The PDK used here is ASAP7 with modified .lib files: the timing, capacitance and power values were changed, while the .lef, .gds and wire RC files are unchanged. All results below are for the modified .lib, and differ from what the original PDK gives.

## config.mk

```make
export PLATFORM = asap7
export DESIGN_NAME = serial_link_controller
export DESIGN_NICKNAME = d
export VERILOG_FILES = /design/src/rtl/serial_link_controller.sv
export SDC_FILE = /design/constraint.sdc
export NUM_CORES = 1
export LEC_CHECK = 0
export ABC_CLOCK_PERIOD_IN_PS = 230
export BC_NLDM_LIB_FILES = /design/modified/asap7sc7p5t_AO_RVT_FF_nldm_211120.lib /design/modified/asap7sc7p5t_INVBUF_RVT_FF_nldm_220122.lib /design/modified/asap7sc7p5t_OA_RVT_FF_nldm_211120.lib /design/modified/asap7sc7p5t_SIMPLE_RVT_FF_nldm_211120.lib /design/modified/asap7sc7p5t_SEQ_RVT_FF_nldm_220123.lib
export BUFFER_PORTS_ARGS = -buffer_cell BUFx3_ASAP7_75t_R
export CELL_PAD_IN_SITES_DETAIL_PLACEMENT = 2
export CELL_PAD_IN_SITES_GLOBAL_PLACEMENT = 2
export CORE_ASPECT_RATIO = 0.9
export CORE_MARGIN = 1
export CORE_UTILIZATION = 41
export CORNER = BC
export DETAILED_ROUTE_END_ITERATION = 10
export GPL_TIMING_DRIVEN = 0
export PLACE_DENSITY_LB_ADDON = 0.1
export SYNTH_ARGS = -nofsm -noshare
export SYNTH_HDL_FRONTEND = slang
export SYNTH_SLANG_ARGS = --single-unit
```

## constraint.sdc

```tcl
# times in ps, capacitances in fF
create_clock -name CLK -period 230 [get_ports CLK]
set_input_delay 69 -clock CLK [delete_from_list [all_inputs] [get_ports CLK]]
set_output_delay 69 -clock CLK [all_outputs]
set_load 2 [all_outputs]
```

## src/rtl/serial_link_controller.sv

```systemverilog
// serial_link_controller
// Host-side controller for the system memory serial port. It accepts host
// words over a valid/ready handshake and shifts them MSB first into the
// memory (LOAD_MODE / MEM_SERIAL_IN). On a dump it clocks the memory
// (OUTPUT_MODE) and reassembles MEM_SERIAL_OUT into host words. Every
// operation moves exactly DATA_SIZE bits, so the memory's circular readout
// puts the grid back where it started.

module serial_link_controller #(
   parameter int DATA_SIZE = 64,
   parameter int WORD_W    = 8
) (
   input  logic              CLK,
   input  logic              RESET,
   input  logic              START_LOAD,
   input  logic              START_DUMP,
   input  logic [WORD_W-1:0] IN_DATA,
   input  logic              IN_VALID,
   output logic              IN_READY,
   output logic [WORD_W-1:0] OUT_DATA,
   output logic              OUT_VALID,
   input  logic              OUT_READY,
   output logic              LOAD_MODE,
   output logic              OUTPUT_MODE,
   output logic              MEM_SERIAL_IN,
   input  logic              MEM_SERIAL_OUT,
   output logic              BUSY,
   output logic              DONE
);

   localparam int NUM_WORDS = DATA_SIZE / WORD_W;
   localparam int WCNT_W    = $clog2(NUM_WORDS + 1);
   localparam int BCNT_W    = $clog2(WORD_W + 1);

   localparam logic [WCNT_W-1:0] WORD_COUNT_DONE = WCNT_W'(NUM_WORDS);
   localparam logic [BCNT_W-1:0] LAST_BIT        = BCNT_W'(WORD_W - 1);

   typedef enum logic [2:0] {
      ST_IDLE,
      ST_LOAD_WAIT,
      ST_LOAD_SHIFT,
      ST_DUMP_SHIFT,
      ST_DUMP_DRAIN,
      ST_DUMP_PRESENT
   } state_t;

   state_t            state_q,    state_d;
   logic [BCNT_W-1:0] bit_cnt_q,  bit_cnt_d;
   logic [WCNT_W-1:0] word_cnt_q, word_cnt_d;
   logic [WORD_W-1:0] tx_q,       tx_d;
   logic [WORD_W-1:0] rx_q,       rx_d;
   logic              capture_q,  capture_d;
   logic              done_q,     done_d;

   logic [WCNT_W-1:0] word_cnt_inc;
   logic              last_bit;
   logic              last_word;

   assign word_cnt_inc = word_cnt_q + WCNT_W'(1);
   assign last_bit     = (bit_cnt_q == LAST_BIT);
   assign last_word    = (word_cnt_inc == WORD_COUNT_DONE);

   // State register and datapath flops; reset aborts any operation at once.
   always_ff @(posedge CLK or posedge RESET) begin
      if (RESET) begin
         state_q    <= ST_IDLE;
         bit_cnt_q  <= '0;
         word_cnt_q <= '0;
         tx_q       <= '0;
         rx_q       <= '0;
         capture_q  <= 1'b0;
         done_q     <= 1'b0;
      end else begin
         state_q    <= state_d;
         bit_cnt_q  <= bit_cnt_d;
         word_cnt_q <= word_cnt_d;
         tx_q       <= tx_d;
         rx_q       <= rx_d;
         capture_q  <= capture_d;
         done_q     <= done_d;
      end
   end

   // Next-state and datapath updates. The memory registers SERIAL_OUT one
   // cycle after each OUTPUT_MODE cycle, so the rx register samples whenever
   // OUTPUT_MODE was high in the previous cycle, including the drain cycle.
   always_comb begin
      state_d    = state_q;
      bit_cnt_d  = bit_cnt_q;
      word_cnt_d = word_cnt_q;
      tx_d       = tx_q;
      rx_d       = rx_q;
      done_d     = 1'b0;
      capture_d  = (state_q == ST_DUMP_SHIFT);

      if (capture_q) begin
         rx_d = (rx_q << 1) | WORD_W'(MEM_SERIAL_OUT);
      end

      unique case (state_q)
         ST_IDLE: begin
            bit_cnt_d  = '0;
            word_cnt_d = '0;
            if (START_LOAD) begin
               state_d = ST_LOAD_WAIT;
            end else if (START_DUMP) begin
               state_d = ST_DUMP_SHIFT;
            end
         end

         ST_LOAD_WAIT: begin
            if (IN_VALID) begin
               tx_d      = IN_DATA;
               bit_cnt_d = '0;
               state_d   = ST_LOAD_SHIFT;
            end
         end

         ST_LOAD_SHIFT: begin
            tx_d = tx_q << 1;
            if (last_bit) begin
               bit_cnt_d = '0;
               if (last_word) begin
                  word_cnt_d = '0;
                  done_d     = 1'b1;
                  state_d    = ST_IDLE;
               end else begin
                  word_cnt_d = word_cnt_inc;
                  state_d    = ST_LOAD_WAIT;
               end
            end else begin
               bit_cnt_d = bit_cnt_q + BCNT_W'(1);
            end
         end

         ST_DUMP_SHIFT: begin
            if (last_bit) begin
               bit_cnt_d = '0;
               state_d   = ST_DUMP_DRAIN;
            end else begin
               bit_cnt_d = bit_cnt_q + BCNT_W'(1);
            end
         end

         ST_DUMP_DRAIN: begin
            state_d = ST_DUMP_PRESENT;
         end

         ST_DUMP_PRESENT: begin
            if (OUT_READY) begin
               if (last_word) begin
                  word_cnt_d = '0;
                  done_d     = 1'b1;
                  state_d    = ST_IDLE;
               end else begin
                  word_cnt_d = word_cnt_inc;
                  state_d    = ST_DUMP_SHIFT;
               end
            end
         end

         default: begin
            state_d = ST_IDLE;
         end
      endcase
   end

   // Mode and handshake outputs decoded straight from the state register so
   // LOAD_MODE and OUTPUT_MODE can never overlap.
   always_comb begin
      IN_READY      = (state_q == ST_LOAD_WAIT);
      LOAD_MODE     = (state_q == ST_LOAD_SHIFT);
      OUTPUT_MODE   = (state_q == ST_DUMP_SHIFT);
      OUT_VALID     = (state_q == ST_DUMP_PRESENT);
      BUSY          = (state_q != ST_IDLE);
      MEM_SERIAL_IN = (state_q == ST_LOAD_SHIFT) && tx_q[WORD_W-1];
   end

   assign OUT_DATA = rx_q;
   assign DONE     = done_q;

endmodule
```

## asap7_excerpts/config.mk

```make
# From asap7/config.mk (excerpt)
# A value set with ?= is a default, which the design's own settings replace.
export DONT_USE_CELLS          = *x1p*_ASAP7* *xp*_ASAP7*
export DONT_USE_CELLS          += SDF* ICG*
export MIN_ROUTING_LAYER       ?= M2
export MIN_CLK_ROUTING_LAYER   ?= M4
export MAX_ROUTING_LAYER       ?= M7
```

## asap7_excerpts/tech.lef

```lef
# From asap7/lef/asap7_tech_1x_201209.lef (excerpt)
LAYER M1
  TYPE ROUTING ;
  DIRECTION VERTICAL ;
  PITCH 0.036 ;
  WIDTH 0.018 ;
END M1
LAYER M2
  TYPE ROUTING ;
  DIRECTION HORIZONTAL ;
  WIDTH 0.018 ;
  PITCH 0.045 0.036 ;
END M2
LAYER M3
  TYPE ROUTING ;
  DIRECTION VERTICAL ;
  PITCH 0.036 ;
  WIDTH 0.018 ;
END M3
LAYER M4
  TYPE ROUTING ;
  DIRECTION HORIZONTAL ;
  PITCH 0.048 ;
  WIDTH 0.024 ;
END M4
LAYER M5
  TYPE ROUTING ;
  DIRECTION VERTICAL ;
  PITCH 0.048 ;
  WIDTH 0.024 ;
END M5
LAYER M6
  TYPE ROUTING ;
  DIRECTION HORIZONTAL ;
  PITCH 0.064 ;
  WIDTH 0.032 ;
END M6
LAYER M7
  TYPE ROUTING ;
  DIRECTION VERTICAL ;
  PITCH 0.064 ;
  WIDTH 0.032 ;
  TYPE ROUTING ;
  DIRECTION VERTICAL ;
END M7
# From asap7/lef/asap7sc7p5t_28_R_1x_220121a.lef (excerpt)
SITE asap7sc7p5t
  CLASS CORE ;
  SIZE 0.054 BY 0.270 ;
END asap7sc7p5t
```

## asap7_excerpts/setRC.tcl

```tcl
# From asap7/setRC.tcl (excerpt)
# kohm/um and fF/um, for estimates until the routed wires are extracted.
set_layer_rc -layer M2 -resistance 4.62311E-02 -capacitance 1.84542E-01
set_layer_rc -layer M3 -resistance 3.63251E-02 -capacitance 1.53955E-01
set_layer_rc -layer M4 -resistance 2.03083E-02 -capacitance 1.89434E-01
set_layer_rc -layer M5 -resistance 1.93005E-02 -capacitance 1.71593E-01
set_layer_rc -layer M6 -resistance 1.18619E-02 -capacitance 1.76146E-01
set_layer_rc -layer M7 -resistance 1.25311E-02 -capacitance 1.47030E-01
set_wire_rc -signal -resistance 3.23151E-02 -capacitance 1.73323E-01
set_wire_rc -clock -resistance 5.13971E-02 -capacitance 1.44549E-01
```

## asap7_excerpts/modified/cells.lib

```liberty
/* modified .lib (not the original values) */
/* An excerpt, not the whole library; the values are the modified ones that the flow read. Cells:
   for some kinds of gate, the type with the most total area after synthesis of the first run. It
   also covers part of the worst setup path after layout of the first run. Some of that path's arcs
   have their delay table, with only the index points near the path's slews and loads. The other
   tables are samples, cut to their first index points. Units and nominal conditions, the same in
   each file, are given once. Everything else is left out. */
/* /design/modified/asap7sc7p5t_AO_RVT_FF_nldm_211120.lib (modified) */
library (asap7sc7p5t_AO_RVT_FF_nldm_211120) {
  delay_model : table_lookup;
  capacitive_load_unit (1,ff);
  leakage_power_unit : "1pW";
  time_unit : "1ps";
  voltage_unit : "1V";
  input_threshold_pct_fall : 50;
  input_threshold_pct_rise : 50;
  nom_voltage : 0.77;
  output_threshold_pct_fall : 50;
  output_threshold_pct_rise : 50;
  slew_lower_threshold_pct_fall : 10;
  slew_lower_threshold_pct_rise : 10;
  slew_upper_threshold_pct_fall : 90;
  slew_upper_threshold_pct_rise : 90;
  lu_table_template (delay_template_7x7_x1) {
    variable_1 : input_net_transition;
    variable_2 : total_output_net_capacitance;
  }
  cell (AO221x2_ASAP7_75t_R) {
    area : 0.16038;
    leakage_power () {
      value : 55.6862;
    }
    pin (Y) {
      direction : output;
      function : "(A1 * A2) + (B1 * B2) + (C)";
      max_capacitance : 92.16;
      timing () {
        related_pin : "A1";
        timing_sense : positive_unate;
        timing_type : combinational;
        cell_rise (delay_template_7x7_x1) {
          index_1 ("5, 10, 20");
          index_2 ("1.44, 2.88, 5.76");
          values ( \
            "16.697, 18.7298, 22.0976", \
            "17.6477, 19.6796, 23.0317", \
            "19.6864, 21.7295, 25.0721" \
          );
        }
      }
    }
    pin (A1) {
      direction : input;
      capacitance : 0.539662;
    }
    pin (A2) {
      direction : input;
      capacitance : 0.504112;
    }
    pin (B1) {
      direction : input;
      capacitance : 0.587748;
    }
    pin (B2) {
      direction : input;
      capacitance : 0.553245;
    }
    pin (C) {
      direction : input;
      capacitance : 0.550018;
    }
  }
}
/* /design/modified/asap7sc7p5t_INVBUF_RVT_FF_nldm_220122.lib (modified) */
library (asap7sc7p5t_INVBUF_RVT_FF_nldm_211120) {
  lu_table_template (delay_template_7x7_x1) {
    variable_1 : input_net_transition;
    variable_2 : total_output_net_capacitance;
  }
  power_lut_template (power_template_7x7_x1) {
    variable_1 : input_transition_time;
    variable_2 : total_output_net_capacitance;
  }
  cell (BUFx12f_ASAP7_75t_R) {
    area : 0.26244;
    leakage_power () {
      value : 297.46;
    }
    pin (Y) {
      direction : output;
      function : "A";
      max_capacitance : 368.64;
    }
    pin (A) {
      direction : input;
      capacitance : 2.15945;
    }
  }
  cell (BUFx4f_ASAP7_75t_R) {
    area : 0.11664;
    pin (Y) {
      direction : output;
      function : "A";
      max_capacitance : 184.32;
      timing () {
        related_pin : "A";
        timing_sense : positive_unate;
        timing_type : combinational;
        cell_rise (delay_template_7x7_x1) {
          index_1 ("5, 10, 20");
          index_2 ("2.88, 5.76, 11.52");
          values ( \
            "11.2317, 13.3545, 17.0714", \
            "12.627, 14.7156, 18.4598", \
            "15.0273, 17.1217, 20.8494" \
          );
        }
      }
    }
    pin (A) {
      direction : input;
      capacitance : 0.904658;
    }
  }
  cell (BUFx6f_ASAP7_75t_R) {
    area : 0.1458;
    pin (Y) {
      direction : output;
      function : "A";
      max_capacitance : 184.32;
      timing () {
        related_pin : "A";
        timing_sense : positive_unate;
        timing_type : combinational;
        cell_rise (delay_template_7x7_x1) {
          index_1 ("5, 10");
          index_2 ("2.88, 5.76");
          values ( \
            "10.1734, 11.7193", \
            "11.6072, 13.1452" \
          );
        }
        cell_fall (delay_template_7x7_x1) {
          index_1 ("5, 10, 20, 40, 80");
          index_2 ("2.88, 5.76, 11.52");
          values ( \
            "10.6125, 12.0966, 14.5907", \
            "12.1622, 13.6355, 16.148", \
            "14.9609, 16.4571, 18.9235", \
            "18.9778, 20.5569, 23.1377", \
            "24.6121, 26.3293, 29.1048" \
          );
        }
      }
    }
    pin (A) {
      direction : input;
      capacitance : 1.10652;
    }
  }
  cell (INVx1_ASAP7_75t_R) {
    area : 0.04374;
    leakage_power () {
      value : 25.4406;
    }
    pin (Y) {
      direction : output;
      function : "!A";
      max_capacitance : 46.08;
      internal_power () {
        related_pin : "A";
        rise_power (power_template_7x7_x1) {
          index_1 ("5, 10");
          index_2 ("0.72, 1.44");
          values ( \
            "0.131136, 0.135058", \
            "0.126261, 0.128622" \
          );
        }
      }
    }
    pin (A) {
      direction : input;
      capacitance : 0.594833;
    }
  }
  cell (INVx2_ASAP7_75t_R) {
    area : 0.05832;
    pin (Y) {
      direction : output;
      function : "!A";
      max_capacitance : 92.16;
      timing () {
        related_pin : "A";
        timing_sense : negative_unate;
        timing_type : combinational;
        cell_rise (delay_template_7x7_x1) {
          index_1 ("5, 10, 20");
          index_2 ("2.88, 5.76");
          values ( \
            "4.92129, 7.70659", \
            "6.14107, 8.87789", \
            "8.10929, 11.404" \
          );
        }
      }
    }
    pin (A) {
      direction : input;
      capacitance : 1.14879;
    }
  }
}
/* /design/modified/asap7sc7p5t_OA_RVT_FF_nldm_211120.lib (modified) */
library (asap7sc7p5t_OA_RVT_FF_nldm_211120) {
  lu_table_template (delay_template_7x7_x1) {
    variable_1 : input_net_transition;
    variable_2 : total_output_net_capacitance;
  }
  power_lut_template (power_template_7x7_x1) {
    variable_1 : input_transition_time;
    variable_2 : total_output_net_capacitance;
  }
  cell (OA21x2_ASAP7_75t_R) {
    area : 0.10206;
    leakage_power () {
      value : 62.7483;
    }
    pin (Y) {
      direction : output;
      function : "(A1 * B) + (A2 * B)";
      max_capacitance : 92.16;
      timing () {
        related_pin : "A1";
        timing_sense : positive_unate;
        timing_type : combinational;
        cell_rise (delay_template_7x7_x1) {
          index_1 ("5, 10");
          index_2 ("1.44, 2.88");
          values ( \
            "12.7819, 14.85", \
            "13.9762, 16.0448" \
          );
        }
      }
      internal_power () {
        related_pin : "B";
        when : "(!A1 * A2)";
        rise_power (power_template_7x7_x1) {
          index_1 ("5, 10");
          index_2 ("1.44, 2.88, 5.76");
          values ( \
            "0.128238, 0.134173, 0.140786", \
            "0.124753, 0.130294, 0.137259" \
          );
        }
      }
    }
    pin (A1) {
      direction : input;
      capacitance : 0.531787;
    }
    pin (A2) {
      direction : input;
      capacitance : 0.557701;
    }
    pin (B) {
      direction : input;
      capacitance : 0.547236;
    }
  }
}
/* /design/modified/asap7sc7p5t_SIMPLE_RVT_FF_nldm_211120.lib (modified) */
library (asap7sc7p5t_SIMPLE_RVT_FF_nldm_250407) {
  lu_table_template (delay_template_7x7) {
    variable_1 : input_net_transition;
    variable_2 : total_output_net_capacitance;
  }
  cell (AND3x1_ASAP7_75t_R) {
    area : 0.08748;
    cell_leakage_power : 41.9135;
    leakage_power () {
      value : 41.9135;
    }
    pin (Y) {
      direction : output;
      function : "(A * B * C)";
      max_capacitance : 46.08;
      timing () {
        related_pin : "B";
        timing_sense : positive_unate;
        timing_type : combinational;
        cell_rise (delay_template_7x7) {
          index_1 ("5, 10");
          index_2 ("0.72, 1.44");
          values ( \
            "10.7344, 12.4013", \
            "11.3399, 13.002" \
          );
        }
      }
    }
    pin (A) {
      direction : input;
      capacitance : 0.58799;
    }
    pin (B) {
      direction : input;
      capacitance : 0.551202;
    }
    pin (C) {
      direction : input;
      capacitance : 0.580875;
    }
  }
  cell (NAND2x1_ASAP7_75t_R) {
    area : 0.08748;
    cell_leakage_power : 54.0369;
    leakage_power () {
      value : 54.0369;
    }
    pin (Y) {
      direction : output;
      function : "(!A) + (!B)";
      max_capacitance : 46.08;
      timing () {
        related_pin : "A";
        timing_sense : negative_unate;
        timing_type : combinational;
        cell_rise (delay_template_7x7) {
          index_1 ("5, 10");
          index_2 ("0.72, 1.44");
          values ( \
            "7.52229, 9.46448", \
            "9.11216, 11.066" \
          );
        }
      }
    }
    pin (A) {
      direction : input;
      capacitance : 0.841604;
    }
    pin (B) {
      direction : input;
      capacitance : 0.842829;
    }
  }
  cell (NOR2x1_ASAP7_75t_R) {
    area : 0.08748;
    cell_leakage_power : 24.7714;
    leakage_power () {
      value : 24.7714;
    }
    pin (Y) {
      direction : output;
      function : "(!A * !B)";
      max_capacitance : 46.08;
      timing () {
        related_pin : "A";
        timing_sense : negative_unate;
        timing_type : combinational;
        cell_rise (delay_template_7x7) {
          index_1 ("5, 10, 20");
          index_2 ("0.72, 1.44");
          values ( \
            "4.39324, 5.61638", \
            "5.18236, 6.44454", \
            "6.199, 7.70387" \
          );
        }
      }
    }
    pin (A) {
      direction : input;
      capacitance : 1.22017;
    }
    pin (B) {
      direction : input;
      capacitance : 1.23669;
    }
  }
  cell (OR2x2_ASAP7_75t_R) {
    area : 0.08748;
    cell_leakage_power : 61.9434;
    leakage_power () {
      value : 61.9434;
    }
    pin (Y) {
      direction : output;
      function : "(A) + (B)";
      max_capacitance : 92.16;
      timing () {
        related_pin : "A";
        timing_sense : positive_unate;
        timing_type : combinational;
        cell_rise (delay_template_7x7) {
          index_1 ("5, 10, 20");
          index_2 ("1.44, 2.88, 5.76");
          values ( \
            "9.14157, 10.649, 13.3063", \
            "10.1404, 11.6439, 14.3062", \
            "12.023, 13.5264, 16.1816" \
          );
        }
      }
    }
    pin (A) {
      direction : input;
      capacitance : 0.654496;
    }
    pin (B) {
      direction : input;
      capacitance : 0.652128;
    }
  }
  cell (TIEHIx1_ASAP7_75t_R) {
    area : 0.04374;
    cell_leakage_power : 0.518908;
    leakage_power () {
      value : 0.518908;
    }
    pin (H) {
      direction : output;
      function : "1";
    }
  }
}
/* /design/modified/asap7sc7p5t_SEQ_RVT_FF_nldm_220123.lib (modified) */
library (asap7sc7p5t_SEQ_RVT_FF_nldm_220123) {
  lu_table_template (delay_template_7x7) {
    variable_1 : input_net_transition;
    variable_2 : total_output_net_capacitance;
  }
  power_lut_template (passive_power_template_7x1) {
    variable_1 : input_transition_time;
  }
  cell (DFFASRHQNx1_ASAP7_75t_R) {
    area : 0.37908;
    leakage_power () {
      value : 116.309;
    }
    pin (QN) {
      direction : output;
      function : "IQN";
      max_capacitance : 46.08;
      timing () {
        related_pin : "CLK";
        timing_sense : non_unate;
        timing_type : rising_edge;
        cell_fall (delay_template_7x7) {
          index_1 ("5, 10, 20");
          index_2 ("0.72, 1.44, 2.88, 5.76");
          values ( \
            "41.6355, 46.1024, 53.3025, 64.2845", \
            "43.3822, 47.8548, 55.0557, 66.0344", \
            "46.5768, 51.0422, 58.253, 69.2322" \
          );
        }
      }
    }
    pin (CLK) {
      direction : input;
      capacitance : 0.483026;
      internal_power () {
        when : "(!D * !RESETN * !SETN * !QN)";
        rise_power (passive_power_template_7x1) {
          index_1 ("5, 10");
          values ( \
            "0.27429, 0.270321" \
          );
        }
      }
    }
    pin (D) {
      direction : input;
      capacitance : 0.598492;
    }
    pin (RESETN) {
      direction : input;
      capacitance : 0.770793;
    }
    pin (SETN) {
      direction : input;
      capacitance : 1.11788;
    }
    ff (IQN,IQNN) {
      clear : "!SETN";
      clocked_on : "CLK";
      next_state : "!D";
      preset : "!RESETN";
    }
  }
}
```

# results with the modified .lib
Use of the excerpt's cells after synthesis of the first run
{"cell_type": "DFFASRHQNx1", "count": 29, "area_um2": 10.993}
{"cell_type": "OA21x2", "count": 12, "area_um2": 1.225}
{"cell_type": "INVx1", "count": 26, "area_um2": 1.137}
{"cell_type": "NOR2x1", "count": 13, "area_um2": 1.137}
{"cell_type": "AO221x2", "count": 6, "area_um2": 0.962}
{"cell_type": "NAND2x1", "count": 10, "area_um2": 0.875}
{"cell_type": "BUFx12f", "count": 3, "area_um2": 0.787}
{"cell_type": "AND3x1", "count": 7, "area_um2": 0.612}
{"cell_type": "BUFx6f", "count": 3, "area_um2": 0.437}
{"cell_type": "OR2x2", "count": 3, "area_um2": 0.262}
{"cell_type": "INVx2", "count": 1, "area_um2": 0.058}
{"cell_type": "TIEHIx1", "count": 1, "area_um2": 0.044}
{"cell_type": "types not in the excerpt (16)", "count": 41, "area_um2": 4.578}
{"cell_type": "all cells", "count": 155, "area_um2": 23.109}

Cell delays on the worst setup path of the routed design of the first run
Extracted parasitics: loads include the wires, and delays are computed at the effective capacitance, not at the whole load.
{"block": "layout_launch", "path_type": "register to output", "launch_clock_arrival_ps": 30.9}
{"cell_type": "DFFASRHQNx1", "arc": "CLK->QN", "edges": "rise->fall", "input_wire_delay_ps": 0.0, "input_slew_ps": 16.7, "output_load_fF": 1.91, "cell_delay_ps": 52.3, "t_out_ps": 83.2}
{"cell_type": "BUFx6f", "arc": "A->Y", "edges": "fall->fall", "input_wire_delay_ps": 0.1, "input_slew_ps": 25.2, "output_load_fF": 4.68, "cell_delay_ps": 16.8, "t_out_ps": 100.2}
{"cell_type": "BUFx6f", "arc": "A->Y", "edges": "fall->fall", "input_wire_delay_ps": 0.3, "input_slew_ps": 7.6, "output_load_fF": 2.02, "cell_delay_ps": 10.9, "t_out_ps": 111.4}
{"cell_type": "INVx2", "arc": "A->Y", "edges": "fall->rise", "input_wire_delay_ps": 0.2, "input_slew_ps": 4.7, "output_load_fF": 3.80, "cell_delay_ps": 5.6, "t_out_ps": 117.3}
{"cell_type": "AND3x1", "arc": "B->Y", "edges": "rise->rise", "input_wire_delay_ps": 0.3, "input_slew_ps": 9.5, "output_load_fF": 1.18, "cell_delay_ps": 12.3, "t_out_ps": 129.8}
{"cell_type": "BUFx6f", "arc": "A->Y", "edges": "rise->rise", "input_wire_delay_ps": 0.1, "input_slew_ps": 7.6, "output_load_fF": 5.53, "cell_delay_ps": 12.1, "t_out_ps": 142.0}
{"cell_type": "BUFx4f", "arc": "A->Y", "edges": "rise->rise", "input_wire_delay_ps": 0.2, "input_slew_ps": 8.4, "output_load_fF": 2.19, "cell_delay_ps": 11.6, "t_out_ps": 153.8}
{"block": "layout_capture", "t_arrival_ps": 154.0, "t_required_ps": 161.0, "path_slack_ps": 7.0}

# results with the modified .lib
==> summary.txt, run 1 <==
Critical path
  • Worst-path fanout max: 6
  • Setup crit start kind: flip-flop
  • Crit path kind: flip-flop to primary output
  • Worst setup EP type: primary output
  • Worst path required time: 161 ps
  • CP arrival: 154 ps

STA
  • Worst rel slew slack: 60.0%
  • Fmax: 4480 MHz
  • Fin. max-slew vios: 0
  • Fin crit share: 97.0%
  • RSZ-0062 raised after global routing: no
  • Final hold vios: 0
  • Final Skew: 2.27 ps
  • Setup_tns: 0 ps
  • Tightest Pin Transition: 128 ps
  • Minimum clock period after layout: 223 ps
  • Setup violators final: 0

GRT
  • GRT overflow: 0
  • First-pass GRT wire length: 739 um
  • Vias in the first global route: 1595
  • Total track usage: 6.42%
  • Largest net degree at the start of global routing: 30

Cells and area
  • Final non-filler cell total: 278
  • Fillers: 384
  • Most common cell after layout, fill and taps aside: BUFx3
  • Area added between synthesis and finish: 28.0%
  • Share of cells above drive strength 1: 36.3%
  • Most frequent cells in the layout: 35 x BUFx3, 29 x DFFASRHQNx1, 29 x TIEHIx1, 26 x INVx1, 13 x NOR2x1
  • Final nets: 241
  • N_diodes: 0

Detailed routing
  • WL M4: 23 um
  • DR vias: 1627
  • Wire per inst: 1.67 um
  • First-pass DRT Iterations: 2
  • Routed Wire Length: 463 um
  • Wl on M2: 173 um
  • Initial drt markers: 21
  • Post-route DRC violation count: 0
  • Post-route ant nets: 0
  • WL M3: 243 um
  • Vias per inst: 5.85

Pwr
  • Leakage: 8.87 nW
  • Worst IR drop on VDD: 4.36 mV
  • Power Dens Cells: 29200 nW/um2

Clock network
  • CTS Buffer Depth: 2
  • CTS Buf Count: 5
  • Post-CTS Hold Buffers: 0
  • Clock transition at the registers of the reported paths: 17 ps
  • CTS tree: done
  • Root buffer cell: BUFx2
  • H-tree depth: 2
  • CTS sink count: 29
  • Worst skew pair latency: 31 ps

Job
  • Max Cap Viol: 0

Floorplan
  • # IOs: 30
  • Die Span Y: 9.12 um
  • Row Count: 26
  • Die Wd: 9.91 um
  • DIE AREA: 90.4 um2
  • Core area: 55.3 um2
  • Initial core utilization: 41.8%

Worst hold path
  • Hold Crit Class: flip-flop to flip-flop

Logic synthesis
  • Synth Flop Type: DFFASRHQNx1
  • Post-synth ARST share: 100%
  • Syn Std Cell Area: 23.1 um2
  • YS warnings: 1
  • Yosys reg bits: 29
  • Synth Area per Inst: 0.149 um2
  • Mapped Cells: 155
  • Post-synth cell types: 28
  • Seq/Total Area, Yosys: 47.6%

Place
  • Post-Place Cells: 264
  • Gpl congestion: 0.519
  • Hpwl dp: 349 um
  • Buffers on Ports: 29

Status
  • Status: finished clean
==> final cells by class <==
cell class / instances / area, um2 / area share, %
timing repair buffer: 37 / 3.38 / 11.4
clock buffer: 7 / 0.583 / 1.97
tap: 52 / 1.52 / 5.13
tie: 29 / 1.27 / 4.29
buffer: 11 / 1.46 / 4.93
sequential: 29 / 11.0 / 37.2
inverter: 28 / 1.30 / 4.39
multi-input combinational: 85 / 9.08 / 30.7
==> timing repair <==
item,CTS,global route
resized for setup,2,1
setup endpoints to repair,1,1
setup buffers,2,6
==> state kept, by name (all words and copies together) (netlist names) <==
register and cells:
DONE 1, OUT_DATA 8, bit_cnt_q 4, capture_q 1
state_q 3, tx_q 8, word_cnt_q 4
==> cell families (layout without fill, tap and decap cells) <==
| logic type | after synthesis | after routing | share of synthesized area, % |
|---|---|---|---|
| AO/OA/AOI/OAI | 42 | 42 | 22.0 |
| buffers and inverters | 40 | 83 | 12.9 |
| flip-flops | 29 | 29 | 47.6 |
| other | 1 | 29 | 0.189 |
| AND/OR/NAND/NOR | 43 | 43 | 17.4 |
==> cell usage after synthesis, drive strengths merged, types with 4 or more instances <==
| library cell | number | area share [%] |
|---|---|---|
| INV | 28 | 5.6 |
| AO221 | 8 | 5.4 |
| AND2 | 4 | 1.5 |
| OAI21 | 5 | 2.5 |
| AND3 | 7 | 2.6 |
| BUF | 12 | 7.3 |
| DFFASRHQN | 29 | 48 |
| AOI21 | 6 | 3.0 |
| NOR2 | 13 | 4.9 |
| AO21 | 5 | 1.9 |
| OA21 | 12 | 5.3 |
| NAND2 | 10 | 3.8 |
==> critical path: stages, from the launching register on <==
cell         delay [ps]
DFFASRHQNx1          52
BUFx6f               17
BUFx6f               11
INVx2                 6
AND3x1               12
BUFx6f               12
BUFx4f               12
==> power by group <==
| part | total [mW] | switching, mW | internal, mW |
|---|---|---|---|
| registers | 0.277 | 0.0487 | 0.229 |
| logic | 0.495 | 0.275 | 0.220 |
| clock network | 0.0925 | 0.0590 | 0.0334 |
| total | 0.865 | 0.383 | 0.482 |
==> per-layer routing <==
layer / up-vias / track usage [%] / part of all wire, %
M6: 0 / 0 / 0
M2: 931 / 13.0 / 37
M3: 56 / 13.2 / 52
M5: 0 / 2.80 / 4.8
M4: 24 / 2.33 / 5.0
M7: - / 0 / 0
M1: 616 / - / -
==> path summary, 6_finish.rpt <==
check,start,cells after the start,endpoint,slack [ps]
max,state_q[2]$_DFFE_PP0P_,6,OUT_VALID,7
min,word_cnt_q[3]$_DFFE_PP0P_,1,word_cnt_q[3]$_DFFE_PP0P_,38
max reg2reg,state_q[0]$_DFFE_PP0P_,8,state_q[0]$_DFFE_PP0P_,57
min reg2reg,word_cnt_q[3]$_DFFE_PP0P_,1,word_cnt_q[3]$_DFFE_PP0P_,38
max in group asynchronous,RESET,2,word_cnt_q[3]$_DFFE_PP0P_,148
min in group asynchronous,RESET,2,OUT_DATA[7]$_DFFE_PP0P_,59
==> per-stage QoR <==
stage | hold WS (ps) | area, um2 | util, % | setup WS, ps | power (mW)
after floorplan | 36.7 | 24.3 | - | 48.8 | 0.673
after global placement | 37.7 | 28.4 | 51.3 | 36.6 | 0.753
after detailed placement | 38.5 | 28.4 | 51.3 | 35.7 | 0.767
after CTS | 38.5 | 29.2 | 52.8 | 0.0182 | 0.871
after global routing | 38.6 | 29.6 | 53.5 | 0.194 | 0.905
final | 38.2 | 29.6 | 53.5 | 6.95 | 0.865
No activity file was read; power rests on OpenSTA's default activity.
==> run 2, diff against run 1 <==
--- a/config.mk
+++ b/config.mk
@@ -8,11 +8,12 @@
 export ABC_CLOCK_PERIOD_IN_PS = 230
 export BC_NLDM_LIB_FILES = /design/modified/asap7sc7p5t_AO_RVT_FF_nldm_211120.lib /design/modified/asap7sc7p5t_INVBUF_RVT_FF_nldm_220122.lib /design/modified/asap7sc7p5t_OA_RVT_FF_nldm_211120.lib /design/modified/asap7sc7p5t_SIMPLE_RVT_FF_nldm_211120.lib /design/modified/asap7sc7p5t_SEQ_RVT_FF_nldm_220123.lib
 export BUFFER_PORTS_ARGS = -buffer_cell BUFx3_ASAP7_75t_R
+export CAP_MARGIN = 20
 export CELL_PAD_IN_SITES_DETAIL_PLACEMENT = 2
 export CELL_PAD_IN_SITES_GLOBAL_PLACEMENT = 2
 export CORE_ASPECT_RATIO = 0.9
 export CORE_MARGIN = 1
-export CORE_UTILIZATION = 41
+export CORE_UTILIZATION = 38
 export CORNER = BC
 export DETAILED_ROUTE_END_ITERATION = 10
 export GPL_TIMING_DRIVEN = 0
==> constraint.sdc (replaced) <==
# times in ps, capacitances in fF
create_clock -name CLK -period 230 [get_ports CLK]
set_input_delay 23 -clock CLK [delete_from_list [all_inputs] [get_ports CLK]]
set_output_delay 23 -clock CLK [all_outputs]
set_load 2 [all_outputs]
# results with the modified .lib
==> summary.txt, run 2 (same netlist as run 1, synthesis figures left out) <==
STA
  • Fin. max-slew vios: 0
  • Worst rel slew slack: 59.2%
  • Minimum clock period after layout: 186 ps
  • Tightest Pin Transition: 131 ps
  • Setup violators final: 0
  • Fin crit share: 81.1%
  • Setup_tns: 0 ps
  • RSZ-0062 raised after global routing: no
  • Fmax: 5360 MHz
  • Final Skew: 2.89 ps
  • Final hold vios: 0

Critical path
  • Cells along the critical path: BUFx3, AND3x1, BUFx6f, BUFx12f, AND2x2, BUFx3
  • Worst Reg-to-Reg Cells: 7
  • Reg2reg start: state_q[0]$_DFFE_PP0P_
  • Crit path kind: flip-flop to primary output
  • Worst-path fanout max: 10
  • Setup crit start kind: flip-flop
  • CP arrival: 163 ps
  • Critical path's largest stage delay: 51 ps
  • CP Capture Point: MEM_SERIAL_IN
  • Slack of the worst reg-to-reg path: 71 ps
  • FF-to-FF End: tx_q[2]$_DFFE_PP0P_
  • Worst setup path start: state_q[2]$_DFFE_PP0P_
  • Worst path required time: 207 ps
  • Critical path buffers and inverters: 4
  • Most frequent cell on the critical path: BUFx3
  • Critical Path Stages: 6
  • Max stage delay cell, worst path: DFFASRHQNx1
  • Cell family with most CP delay: buffers and inverters
  • Worst setup EP type: primary output

Floorplan
  • Core area: 59.4 um2
  • Initial core utilization: 38.9%
  • # IOs: 30
  • DIE AREA: 96.0 um2
  • Die Wd: 10.2 um
  • Die Span Y: 9.40 um
  • Row Count: 27

Cells and area
  • Fillers: 407
  • Most frequent cells in the layout: 31 x BUFx3, 29 x DFFASRHQNx1, 29 x TIEHIx1, 26 x INVx1, 19 x BUFx2
  • Final nets: 244
  • Most common cell after layout, fill and taps aside: BUFx3
  • Area added between synthesis and finish: 28.9%
  • Final non-filler cell total: 284
  • Share of cells above drive strength 1: 37.4%
  • N_diodes: 0

Worst hold path
  • Hold Crit Class: input pin to flip-flop
  • Hold path cells: 3

Clock network
  • Root buffer cell: BUFx2
  • Worst skew pair latency: 33 ps
  • Number of post-CTS setup repair buffers: 0
  • CTS Buffer Depth: 2
  • CTS tree: done
  • Clock transition at the registers of the reported paths: 19 ps
  • CTS Buf Count: 5
  • CTS sink count: 29
  • H-tree depth: 2

GRT
  • Total track usage: 6.80%
  • Vias in the first global route: 1720
  • Largest net degree at the start of global routing: 30
  • First-pass GRT wire length: 810 um
  • GRT overflow: 0

Detailed routing
  • Vias per inst: 5.79
  • Routed Wire Length: 470 um
  • Post-route DRC violation count: 0
  • DR vias: 1645
  • Post-route ant nets: 0
  • Initial drt markers: 29
  • Wire per inst: 1.65 um
  • First-pass DRT Iterations: 4

Status
  • Status: finished clean

Place
  • Post-Place Cells: 266
  • Buffers on Ports: 29
  • Hpwl dp: 367 um
  • Gpl congestion: 0.525

Pwr
  • Leakage: 8.63 nW
  • Power Dens Cells: 28900 nW/um2
  • Worst IR drop on VDD: 4.29 mV

Job
  • Max Cap Viol: 0
## run 2: metrics by stage
step / util (%) / hold WS, ps / power (mW) / setup WS, ps / cell area (um2)
finish: 50.1 / 3.80 / 0.860 / 43.6 / 29.8
global placement: 47.9 / 30.4 / 0.754 / 75.8 / 28.4
global route: 50.1 / 1.73 / 0.904 / 36.7 / 29.8
detailed placement: 47.9 / 30.9 / 0.767 / 74.4 / 28.4
CTS: 49.9 / 0.186 / 0.867 / 42.2 / 29.6
floorplan: - / 20.7 / 0.673 / 81.5 / 24.3
## run 2: worst min path at each step
stage,start,to
final,IN_DATA[0],tx_q[0]$_DFFE_PP0P_
after global routing,IN_DATA[0],tx_q[0]$_DFFE_PP0P_
after CTS,IN_DATA[2],tx_q[2]$_DFFE_PP0P_
after detailed placement,IN_DATA[0],tx_q[0]$_DFFE_PP0P_
after global placement,IN_DATA[0],tx_q[0]$_DFFE_PP0P_
after floorplan,IN_DATA[0],tx_q[0]$_DFFE_PP0P_
## run 2: final cells by class
type / instances / area (um2) / share of cell area, %
flip-flops and latches: 29 / 11.0 / 36.9
multi-input cells: 85 / 9.08 / 30.5
repair buffers: 39 / 3.27 / 11.0
plain buffers: 12 / 1.69 / 5.68
well taps: 54 / 1.57 / 5.29
inverters: 28 / 1.30 / 4.36
tie cells: 29 / 1.27 / 4.26
clock buffers: 6 / 0.467 / 1.57
clock inverters: 2 / 0.146 / 0.489
## run 2: where the power goes
| group | total (mW) | internal (mW) | switching [mW] |
|---|---|---|---|
| Sequential | 0.280 | 0.228 | 0.0516 |
| Clock | 0.0975 | 0.0302 | 0.0673 |
| Combinational | 0.482 | 0.214 | 0.268 |
## run 2: what timing repair did
| action | 4_1_cts | 5_1_grt |
|---|---|---|
| hold buffers | 8 | 2 |
| endpoints found under the hold margin | 8 | 2 |
| resized for setup | 0 | 0 |
## run 2: layer usage
metal,up-vias,global-route usage (%),routed length (um)
M6,0,0,0
M5,0,2.67,18
M3,69,13.4,239
M7,-,0,0
M4,25,2.70,32
M2,928,14.5,180
M1,623,-,-
## run 2: worst reg2reg max path, stage by stage (launching register included)
cell and delay [ps]:
DFFASRHQNx1 55, BUFx12f 18, INVx5 7, AND4x1 16, BUFx6f 14, OR2x2 12
BUFx12f 12, OA21x2 15
==> run 3, diff against run 2 <==
--- a/config.mk
+++ b/config.mk
@@ -5,7 +5,7 @@
 export SDC_FILE = /design/constraint.sdc
 export NUM_CORES = 1
 export LEC_CHECK = 0
-export ABC_CLOCK_PERIOD_IN_PS = 230
+export ABC_CLOCK_PERIOD_IN_PS = 170
 export BC_NLDM_LIB_FILES = /design/modified/asap7sc7p5t_AO_RVT_FF_nldm_211120.lib /design/modified/asap7sc7p5t_INVBUF_RVT_FF_nldm_220122.lib /design/modified/asap7sc7p5t_OA_RVT_FF_nldm_211120.lib /design/modified/asap7sc7p5t_SIMPLE_RVT_FF_nldm_211120.lib /design/modified/asap7sc7p5t_SEQ_RVT_FF_nldm_220123.lib
 export BUFFER_PORTS_ARGS = -buffer_cell BUFx3_ASAP7_75t_R
 export CAP_MARGIN = 20
@@ -13,7 +13,7 @@
 export CELL_PAD_IN_SITES_GLOBAL_PLACEMENT = 2
 export CORE_ASPECT_RATIO = 0.9
 export CORE_MARGIN = 1
-export CORE_UTILIZATION = 38
+export CORE_UTILIZATION = 34
 export CORNER = BC
 export DETAILED_ROUTE_END_ITERATION = 10
 export GPL_TIMING_DRIVEN = 0
==> constraint.sdc (replaced) <==
# times in ps, capacitances in fF
create_clock -name CLK -period 170 [get_ports CLK]
set_input_delay 17 -clock CLK [delete_from_list [all_inputs] [get_ports CLK]]
set_output_delay 17 -clock CLK [all_outputs]
set_load 2 [all_outputs]
# results with the modified .lib
==> summary.txt, run 3 (same netlist as run 1, synthesis figures left out) <==
Place
  • Hpwl dp: 346 um
  • Gpl congestion: 0.503
  • Buffers on Ports: 29
  • Area post-placement: 28.5 um2

Floorplan
  • Die Wd: 10.7 um
  • Initial core utilization: 35.4%
  • DIE AREA: 105 um2
  • Row Count: 28
  • Die Span Y: 9.82 um
  • Core area: 65.3 um2
  • # IOs: 30

Clock network
  • CTS Buffer Depth: 2
  • Clock transition at the registers of the reported paths: 19 ps
  • CTS Buf Count: 5
  • Worst skew pair latency: 32 ps
  • H-tree depth: 2
  • Root buffer cell: BUFx2
  • CTS tree: done
  • CTS sink count: 29

Critical path
  • Worst setup EP type: primary output
  • Setup crit start kind: flip-flop
  • Worst path required time: 153 ps
  • CP arrival: 150 ps
  • Worst-path fanout max: 8
  • Crit path kind: flip-flop to primary output

Detailed routing
  • Initial drt markers: 37
  • Routed Wire Length: 471 um
  • Post-route DRC violation count: 0
  • DR vias: 1634
  • Vias per inst: 5.48
  • Wire per inst: 1.58 um
  • First-pass DRT Iterations: 4
  • Post-route ant nets: 0

STA
  • Final hold vios: 0
  • Final Skew: 2.77 ps
  • Setup_tns: 0 ps
  • Fin crit share: 98.4%
  • Setup violators final: 0
  • Fin. max-slew vios: 0
  • Worst rel slew slack: 60.2%
  • Fmax: 5980 MHz
  • Tightest Pin Transition: 127 ps
  • RSZ-0062 raised after global routing: yes
  • Minimum clock period after layout: 167 ps

Cells and area
  • Final nets: 256
  • Most frequent cells in the layout: 30 x BUFx3, 29 x DFFASRHQNx1, 29 x TIEHIx1, 27 x BUFx2, 26 x INVx1
  • Area added between synthesis and finish: 34.9%
  • Share of cells above drive strength 1: 41.7%
  • N_diodes: 0
  • Most common cell after layout, fill and taps aside: BUFx3
  • Fin util: 47.7%
  • Fin area: 31.2 um2

Pwr
  • Worst IR drop on VDD: 7.09 mV
  • Total Power: 1.18 mW
  • Leakage: 9.55 nW
  • Power Dens Cells: 38000 nW/um2

Job
  • Max Cap Viol: 0

GRT
  • Largest net degree at the start of global routing: 30
  • GRT overflow: 0
  • Total track usage: 5.77%
  • First-pass GRT wire length: 763 um
  • Vias in the first global route: 1700

Status
  • Status: finished clean

Worst hold path
  • Hold Crit Class: input pin to flip-flop
run 3: path summary, 6_finish.rpt:
kind	startpoint	endpoint	slack, ps	cells past startpoint
max	state_q[2]$_DFFE_PP0P_	BUSY	3	6
min	IN_DATA[5]	tx_q[5]$_DFFE_PP0P_	2	3
max reg2reg	state_q[0]$_DFFE_PP0P_	tx_q[2]$_DFFE_PP0P_	8	8
min reg2reg	word_cnt_q[3]$_DFFE_PP0P_	word_cnt_q[3]$_DFFE_PP0P_	38	1
max in group asynchronous	RESET	DONE$_DFF_PP0_	141	2
min in group asynchronous	RESET	OUT_DATA[0]$_DFFE_PP0P_	6	2
run 3: critical path: stages (launching register included):
cell and delay [ps]:
DFFASRHQNx1 52, BUFx6f 14, BUFx6f 11, BUFx12f 11, AND3x1 12, INVx1 4, BUFx3 11
run 3: through the flow:
step	setup WS, ps	instances	hold WS [ps]
2_1_floorplan	21.5	183	14.7
3_3_place_gp	16.7	268	24.5
3_5_place_dp	16.0	268	24.7
4_1_cts	0.525	297	0.0238
5_1_grt	-3.17	298	0.232
6_report	2.80	298	1.92
run 3: layout make-up:
type | instances | area (um2)
fillers | 447 | 34.1
flip-flops and latches | 29 | 11.0
multi-input cells | 85 | 9.23
repair buffers | 53 | 4.75
well taps | 56 | 1.63
plain buffers | 10 | 1.37
inverters | 28 | 1.31
tie cells | 29 | 1.27
clock buffers | 6 | 0.467
clock inverters | 2 | 0.146
run 3: timing repair:
| item | 4_1_cts | 5_1_grt |
|---|---|---|
| resized for setup | 7 | 7 |
| endpoints found under the setup margin | 2 | 4 |
| endpoints found under the hold margin | 12 | 2 |
| setup buffers | 6 | 0 |
| hold buffers | 16 | 2 |
| pin swaps | 0 | 0 |
run 3: layer usage:
metal | GRT usage (%) | routed length, um
M2 | 11.3 | 172
M3 | 12.3 | 255
M4 | 2.07 | 26
M5 | 2.31 | 17
M6 | 0 | 0
M7 | 0 | 0
run 3: power by group:
part,internal [mW],total (mW),switching (mW)
combinational,0.307,0.678,0.371
clock,0.0409,0.131,0.0904
sequential,0.309,0.374,0.0653
total,0.657,1.18,0.526
